File: config.mk
export PLATFORM = ihp-sg13g2
export DESIGN_NAME = capture_session_ctrl_flat
export DESIGN_NICKNAME = d
export VERILOG_FILES = /design/src/rtl/capture_session_if.sv /design/src/rtl/capture_session_ctrl.sv /design/src/flat_wrapper.sv
export SDC_FILE = /design/constraint.sdc
export NUM_CORES = 1
export LEC_CHECK = 0
export BUFFER_PORTS_ARGS = -buffer_cell sg13g2_buf_1
export CORE_AREA = 18 18 209 212
export CTS_CLUSTER_DIAMETER = 100
export DETAILED_ROUTE_END_ITERATION = 16
export DIE_AREA = 0 0 227 230
export PLACE_DENSITY_LB_ADDON = 0.15
export SYNTH_ARGS = -nofsm -noshare
export SYNTH_HDL_FRONTEND = slang
export SYNTH_SLANG_ARGS = --single-unit
File: constraint.sdc
create_clock -name clk -period 2.9 [get_ports clk]
set_input_delay 0.145 -clock clk [delete_from_list [all_inputs] [get_ports clk]]
set_output_delay 0.145 -clock clk [all_outputs]
set_load 0.02 [all_outputs]
File: src/rtl/capture_session_if.sv
// Host/FIFO-side signal bundle for capture_session_ctrl.
// master drives commands and FIFO status; slave is the sequencer.
interface capture_session_if #(
  parameter int REV_BITS = 8
);
  logic                cmd_start;
  logic                cmd_abort;
  logic [REV_BITS-1:0] cfg_revs;
  logic [31:0]         cfg_index_timeout;
  logic                index_pulse;
  logic                fifo_overflow;
  logic                fifo_empty;
  logic                stats_clear;
  logic                capture_active;
  logic                busy;
  logic                done;
  logic [2:0]          status;
  logic [REV_BITS-1:0] rev_count;
  logic [2:0]          state;

  modport master (
    output cmd_start, cmd_abort, cfg_revs, cfg_index_timeout,
           index_pulse, fifo_overflow, fifo_empty,
    input  stats_clear, capture_active, busy, done, status, rev_count, state
  );

  modport slave (
    input  cmd_start, cmd_abort, cfg_revs, cfg_index_timeout,
           index_pulse, fifo_overflow, fifo_empty,
    output stats_clear, capture_active, busy, done, status, rev_count, state
  );
endinterface

File: src/rtl/capture_session_ctrl.sv
// Flux-capture session sequencer: clear stats, arm on index, capture N revs, drain, report.
// Define CAPTURE_CTRL_OVF_ABORT_EN to make FIFO overflow end the session early.
module capture_session_ctrl #(
  parameter int REV_BITS     = 8,
  parameter int DRAIN_CYCLES = 4096
) (
  input  logic                 clk,
  input  logic                 reset_n,
  capture_session_if.slave     bus
);

  typedef enum logic [2:0] {
    S_IDLE    = 3'd0,
    S_CLEAR   = 3'd1,
    S_ARM     = 3'd2,
    S_CAPTURE = 3'd3,
    S_DRAIN   = 3'd4,
    S_DONE    = 3'd5
  } state_t;

  localparam logic [2:0]  ST_OK     = 3'd0;
  localparam logic [2:0]  ST_ABORT  = 3'd1;
  localparam logic [2:0]  ST_NOIDX  = 3'd2;
  localparam logic [2:0]  ST_OVF    = 3'd3;
  localparam logic [2:0]  ST_DTO    = 3'd4;
  localparam logic [31:0] DRAIN_LAST = 32'(DRAIN_CYCLES - 1);

`ifdef CAPTURE_CTRL_OVF_ABORT_EN
  localparam bit OVF_ABORT = 1'b1;
`else
  localparam bit OVF_ABORT = 1'b0;
`endif

  state_t              r_state, w_state_nxt;
  logic                r_idx_prev;
  logic [31:0]         r_timer, w_timer_nxt;
  logic [REV_BITS-1:0] r_rev_count, w_rev_nxt;
  logic [REV_BITS-1:0] r_cfg_revs, w_cfg_revs_nxt;
  logic [31:0]         r_cfg_to, w_cfg_to_nxt;
  logic [2:0]          r_status, w_status_nxt;
  logic                r_ovf_seen, w_ovf_nxt;

  logic                w_idx_edge;
  logic [31:0]         w_timer_inc;
  logic [REV_BITS-1:0] w_rev_inc;
  logic [REV_BITS-1:0] w_rev_sat;
  logic                w_rev_done;

  assign w_idx_edge  = bus.index_pulse & ~r_idx_prev;
  assign w_timer_inc = r_timer + 32'd1;
  assign w_rev_inc   = r_rev_count + REV_BITS'(1);
  assign w_rev_sat   = (&r_rev_count) ? r_rev_count : w_rev_inc;
  // A saturated counter wraps w_rev_inc to 0, which never matches a nonzero target.
  assign w_rev_done  = (r_cfg_revs != '0) && (w_rev_inc == r_cfg_revs);

  always_ff @(posedge clk or negedge reset_n) begin
    if (!reset_n) begin
      r_state     <= S_IDLE;
      r_idx_prev  <= 1'b0;
      r_timer     <= '0;
      r_rev_count <= '0;
      r_cfg_revs  <= '0;
      r_cfg_to    <= '0;
      r_status    <= ST_OK;
      r_ovf_seen  <= 1'b0;
    end else begin
      r_state     <= w_state_nxt;
      r_idx_prev  <= bus.index_pulse;
      r_timer     <= w_timer_nxt;
      r_rev_count <= w_rev_nxt;
      r_cfg_revs  <= w_cfg_revs_nxt;
      r_cfg_to    <= w_cfg_to_nxt;
      r_status    <= w_status_nxt;
      r_ovf_seen  <= w_ovf_nxt;
    end
  end

  always_comb begin
    w_state_nxt    = r_state;
    w_timer_nxt    = r_timer;
    w_rev_nxt      = r_rev_count;
    w_cfg_revs_nxt = r_cfg_revs;
    w_cfg_to_nxt   = r_cfg_to;
    w_status_nxt   = r_status;
    w_ovf_nxt      = r_ovf_seen;
    case (r_state)
      S_IDLE: begin
        if (bus.cmd_start) begin
          w_cfg_revs_nxt = bus.cfg_revs;
          w_cfg_to_nxt   = bus.cfg_index_timeout;
          w_rev_nxt      = '0;
          w_timer_nxt    = '0;
          w_status_nxt   = ST_OK;
          w_ovf_nxt      = 1'b0;
          w_state_nxt    = S_CLEAR;
        end
      end
      S_CLEAR: begin
        if (bus.cmd_abort) begin
          w_status_nxt = ST_ABORT;
          w_state_nxt  = S_DONE;
        end else begin
          w_state_nxt  = S_ARM;
        end
      end
      S_ARM: begin
        // Compare the incremented value so ARM lasts exactly cfg_index_timeout cycles.
        w_timer_nxt = w_timer_inc;
        if (bus.cmd_abort) begin
          w_status_nxt = ST_ABORT;
          w_state_nxt  = S_DONE;
        end else if (OVF_ABORT && bus.fifo_overflow) begin
          w_status_nxt = ST_OVF;
          w_state_nxt  = S_DONE;
        end else if (w_idx_edge) begin
          w_timer_nxt  = '0;
          w_state_nxt  = S_CAPTURE;
        end else if ((r_cfg_to != 32'd0) && (w_timer_inc == r_cfg_to)) begin
          w_status_nxt = ST_NOIDX;
          w_state_nxt  = S_DONE;
        end
      end
      S_CAPTURE: begin
        w_ovf_nxt = r_ovf_seen | bus.fifo_overflow;
        if (bus.cmd_abort) begin
          w_status_nxt = ST_ABORT;
          w_timer_nxt  = '0;
          w_state_nxt  = S_DRAIN;
        end else if (OVF_ABORT && bus.fifo_overflow) begin
          w_status_nxt = ST_OVF;
          w_timer_nxt  = '0;
          w_state_nxt  = S_DRAIN;
        end else if (w_idx_edge) begin
          w_rev_nxt = w_rev_sat;
          if (w_rev_done) begin
            w_status_nxt = (r_ovf_seen | bus.fifo_overflow) ? ST_OVF : ST_OK;
            w_timer_nxt  = '0;
            w_state_nxt  = S_DRAIN;
          end
        end
      end
      S_DRAIN: begin
        if (bus.cmd_abort) begin
          w_status_nxt = ST_ABORT;
          w_state_nxt  = S_DONE;
        end else if (bus.fifo_empty) begin
          w_state_nxt  = S_DONE;
        end else if (r_timer == DRAIN_LAST) begin
          if (r_status == ST_OK) w_status_nxt = ST_DTO;
          w_state_nxt  = S_DONE;
        end else begin
          w_timer_nxt  = w_timer_inc;
        end
      end
      S_DONE:  w_state_nxt = S_IDLE;
      default: w_state_nxt = S_IDLE;
    endcase
  end

  assign bus.stats_clear    = (r_state == S_CLEAR);
  assign bus.capture_active = (r_state == S_CAPTURE);
  assign bus.busy           = (r_state != S_IDLE);
  assign bus.done           = (r_state == S_DONE);
  assign bus.status         = r_status;
  assign bus.rev_count      = r_rev_count;
  assign bus.state          = r_state;

endmodule

File: src/flat_wrapper.sv
// flat-port wrapper written by rule: the top's interface ports become plain ports
module capture_session_ctrl_flat 
#(
  parameter int REV_BITS     = 8,
  parameter int DRAIN_CYCLES = 4096
)
  (clk, reset_n, bus_cmd_start, bus_cmd_abort, bus_cfg_revs, bus_cfg_index_timeout, bus_index_pulse, bus_fifo_overflow, bus_fifo_empty, bus_stats_clear, bus_capture_active, bus_busy, bus_done, bus_status, bus_rev_count, bus_state);
  capture_session_if #(.REV_BITS(REV_BITS)) bus_i ();
  input  logic clk;
  input  logic reset_n;
  input wire logic [$bits(bus_i.cmd_start)-1:0] bus_cmd_start;
  input wire logic [$bits(bus_i.cmd_abort)-1:0] bus_cmd_abort;
  input wire logic [$bits(bus_i.cfg_revs)-1:0] bus_cfg_revs;
  input wire logic [$bits(bus_i.cfg_index_timeout)-1:0] bus_cfg_index_timeout;
  input wire logic [$bits(bus_i.index_pulse)-1:0] bus_index_pulse;
  input wire logic [$bits(bus_i.fifo_overflow)-1:0] bus_fifo_overflow;
  input wire logic [$bits(bus_i.fifo_empty)-1:0] bus_fifo_empty;
  output wire logic [$bits(bus_i.stats_clear)-1:0] bus_stats_clear;
  output wire logic [$bits(bus_i.capture_active)-1:0] bus_capture_active;
  output wire logic [$bits(bus_i.busy)-1:0] bus_busy;
  output wire logic [$bits(bus_i.done)-1:0] bus_done;
  output wire logic [$bits(bus_i.status)-1:0] bus_status;
  output wire logic [$bits(bus_i.rev_count)-1:0] bus_rev_count;
  output wire logic [$bits(bus_i.state)-1:0] bus_state;
  assign bus_i.cmd_start = bus_cmd_start;
  assign bus_i.cmd_abort = bus_cmd_abort;
  assign bus_i.cfg_revs = bus_cfg_revs;
  assign bus_i.cfg_index_timeout = bus_cfg_index_timeout;
  assign bus_i.index_pulse = bus_index_pulse;
  assign bus_i.fifo_overflow = bus_fifo_overflow;
  assign bus_i.fifo_empty = bus_fifo_empty;
  assign bus_stats_clear = bus_i.stats_clear;
  assign bus_capture_active = bus_i.capture_active;
  assign bus_busy = bus_i.busy;
  assign bus_done = bus_i.done;
  assign bus_status = bus_i.status;
  assign bus_rev_count = bus_i.rev_count;
  assign bus_state = bus_i.state;
  capture_session_ctrl #(.REV_BITS(REV_BITS), .DRAIN_CYCLES(DRAIN_CYCLES)) u_core (.clk(clk), .reset_n(reset_n), .bus(bus_i));
endmodule
==> impl_metrics.yaml <==
pwr:
  powerDensity_nw_per_um2: 420
  p_leak_nw: 1600
  pwr-share-comb_pct: 26.6
  switchingPower_mw: 1.43
  ir_worst_vdd_v: 0.00907
  swShare_pct: 28.7
  clock_power_share_pct: 24.9
  share_seq_of_total_power_pct: 48.5
  p_int_mw: 3.56
drt:
  drc: 0
  first_iter_violations: 240
  first_pass_iters: 4
  ant_nets: 0
  routed_via_density: 6.72
  vias: 5332
  wl_um: 24600
  wl_per_cell_um: 31.0
sta:
  min_period_ps: 2500
  slew_headroom_pct: 82.7
  drv_fanout: 1
  fin_worst_skew_ps: 8.09
  drv_slew: 0
  hold_viol: 0
  tns_ps: 0
  rsz0062_at_grt: "false"
  setup-violations-final: 0
  fin_ws_ps: 398
  tightestPinTransition_ps: 434
  timing.fmax_mhz: 400
  fin_crit_sh_pct: 86.3
die:
  ios: 65
  tap_cells: 0
  start_util_pct: 29.4
  die-width_um: 227
  rows: 51
  core_area_um2: 36700
  fp.dieArea_um2: 52200
  dieHeight_um: 230
setup_path:
  worstSetupPathType: "reg2reg"
  crit_top_cell: "nand4_1"
  required_ps: 3080
  cpMaxStageDelayCell: "nor4_2"
  startpoint_type: "flip-flop"
  critPathCaptureType: "flip-flop"
  cp.arrival_ps: 2680
  cp_max_fo: 8
  path_cells: "nand4_1 > nor4_2 > nand4_1 > and4_1 > nor4_1 > nand3_1 > or4_1 > a21oi_2 > mux2_1"
  max_stage_delay_ps: 420
placed_design:
  place_congestion: 0.513
  io_buffers: 64
  hpwlAfterDp_um: 19700
  dpl_worst_slack_ps: 424
  placed_area_um2: 11000
global_routing:
  grt-ovfl-total: 0
  grt_pass1_wl_um: 38100
  antenna_found_initial: 0
  globalRouteTotalUtil_pct: 6.43
  grt_max_degree: 17
  first_global_vias: 5511
finish:
  layout_commonest_cell: "buf_1"
  stdcell_area_um2: 11900
  fin_nets: 835
  areaGrowthSynthToFinish_pct: 10.2
  fill_cells: 2455
  diodes: 0
  layout_common_cells: "buf_1, o21ai_1, dfrbpq_1"
  drive_above_1_share_pct: 3.90
synthesis:
  synth-seq-cells: 88
  synth.net_count: 753
  synth_cell_types: 34
  syn_area_um2: 10800
  yosysSeqAreaShare_pct: 39.9
  postSynthCellCount: 706
  avgSynthCellArea_um2: 15.3
  yosysWarnings: 1
cts:
  cts_root_buf: "buf_8"
  clkTransAtPathRegs_ps: 30
  htree_num_levels: 4
  clock_sinks: 88
  cts_buffers: 17
  cts_tree: "built"
  clk_latency_ps: 300
  clock_path_buffers: 2
min_path:
  hp-class: "in2reg"
run_status:
  violations: "fanout limit"
  status: "finished with violations"
run:
  drv_cap: 0
==> stage by stage <==
stage / std cells / hold slack [ps] / power (mW) / utilization, %
after floorplan: 706 / 177 / 3.33 / -
after global placement: 763 / 253 / 3.76 / 30.0
after detailed placement: 763 / 256 / 3.78 / 30.0
after CTS: 789 / 2.57 / 5.04 / 32.2
after global routing: 794 / 1.28 / 5.26 / 32.4
final: 794 / 22.4 / 5.00 / 32.4
==> timing repair <==
action / in CTS / in global routing
hold buffers: 1 / 5
setup buffers: 0 / 0
gates resized for setup: 0 / 0
endpoints found under the setup margin: 0 / 0
endpoints found under the hold margin: 1 / 5
==> power groups by stage <==
stage / clock, mW / sequential (mW) / combinational, mW
global route: 1.31 / 2.48 / 1.47
finish: 1.25 / 2.43 / 1.33
CTS: 1.27 / 2.44 / 1.33
detailed placement: 0 / 2.45 / 1.32
floorplan: 0 / 2.29 / 1.04
global placement: 0 / 2.45 / 1.32
==> synth_stat cells <==
| cell | n | area, um^2 |
|---|---|---|
| o21ai_1 | 89 | 807 |
| dfrbpq_1 | 88 | 4310 |
| mux2_1 | 53 | 962 |
| nand2_1 | 45 | 327 |
| nor2_1 | 45 | 327 |
| buf_1 | 35 | 254 |
| nand4_1 | 33 | 359 |
| inv_1 | 27 | 147 |
| nand3_1 | 27 | 245 |
| a21oi_1 | 24 | 218 |
| nor3_1 | 22 | 200 |
| buf_2 | 21 | 191 |
| nor2b_1 | 21 | 191 |
| nor4_1 | 21 | 229 |
| nand2b_1 | 19 | 172 |
| and2_1 | 18 | 163 |
| xnor2_1 | 15 | 218 |
| xor2_1 | 12 | 174 |
| buf_4 | 11 | 160 |
| a21o_1 | 10 | 127 |
| or2_1 | 10 | 90.7 |
| nand3b_1 | 9 | 114 |
| nor4_2 | 9 | 196 |
| a22oi_1 | 8 | 86.8 |
| and3_1 | 8 | 102 |
| or3_1 | 6 | 76.2 |
| a221oi_1 | 5 | 72.6 |
| and4_1 | 5 | 72.6 |
| buf_8 | 3 | 70.8 |
| or4_1 | 3 | 43.5 |
| a21oi_2 | 1 | 14.5 |
| buf_16 | 1 | 45.4 |
| nor2_2 | 1 | 10.9 |
| nor3_2 | 1 | 16.3 |
==> state kept, by name, indices dropped and copies added (netlist names) <==
| register | count |
|---|---|
| u_core.r_cfg_revs | 8 |
| u_core.r_cfg_to | 32 |
| u_core.r_idx_prev | 1 |
| u_core.r_timer | 32 |
| u_core.r_ovf_seen | 1 |
| u_core.bus.rev_count | 8 |
| u_core.bus.state | 3 |
| u_core.bus.status | 3 |
==> cell type report <==
cell class	count	area, um^2	area share (%)
Multi-Input combinational cell	520	5610	47.2
Sequential cell	88	4310	36.2
Timing Repair Buffer	134	1030	8.66
Clock buffer	17	749	6.30
Inverter	27	147	1.24
Clock inverter	8	43.5	0.366
==> worst max-delay path, delay by kind of cell, from the launching register on <==
kind | cells | cell delay, ps
AND/OR/NAND/NOR | 7 | 1830
flip-flops | 1 | 270
multiplexers | 1 | 170
AO/OA/AOI/OAI | 1 | 100
==> logic make-up (layout without fill, tap and decap cells) <==
kind of cell,Yosys count,count (layout),share of synthesized area [%]
AND/OR/NAND/NOR,303,303,27.2
AO/OA/AOI/OAI,137,137,12.3
buffers and inverters,98,186,8.04
flip-flops,88,88,39.9
multiplexers,53,53,8.91
XOR/XNOR,27,27,3.63
==> worst paths after layout <==
check | from | to | slack [ps] | cells past startpoint
min reg2reg | u_core.r_ovf_seen$_DFFE_PN0P_ | u_core.r_ovf_seen$_DFFE_PN0P_ | 290 | 2
min in group asynchronous | reset_n | u_core.bus.rev_count[6]$_DFFE_PN0P_ | 240 | 2
max in group asynchronous | reset_n | u_core.r_cfg_to[18]$_DFFE_PN0P_ | 1960 | 5
min | bus_cmd_start | u_core.r_ovf_seen$_DFFE_PN0P_ | 20 | 2
max | u_core.r_timer[1]$_DFFE_PN0P_ | u_core.bus.status[0]$_DFFE_PN0P_ | 400 | 9
max reg2reg | u_core.r_timer[1]$_DFFE_PN0P_ | u_core.bus.status[0]$_DFFE_PN0P_ | 400 | 9
==> routing by layer <==
| layer | track usage, % | part of all wire (%) | vias to the layer above | wire length, um |
|---|---|---|---|---|
| Metal5 | 0 | 0.012 | - | 3 |
| Metal2 | 14.9 | 50 | 2498 | 12300 |
| Metal1 | - | - | 2726 | - |
| Metal3 | 11.1 | 49 | 106 | 11900 |
| Metal4 | 0.0427 | 1.6 | 2 | 403 |
No activity file was read; power rests on OpenSTA's default activity.
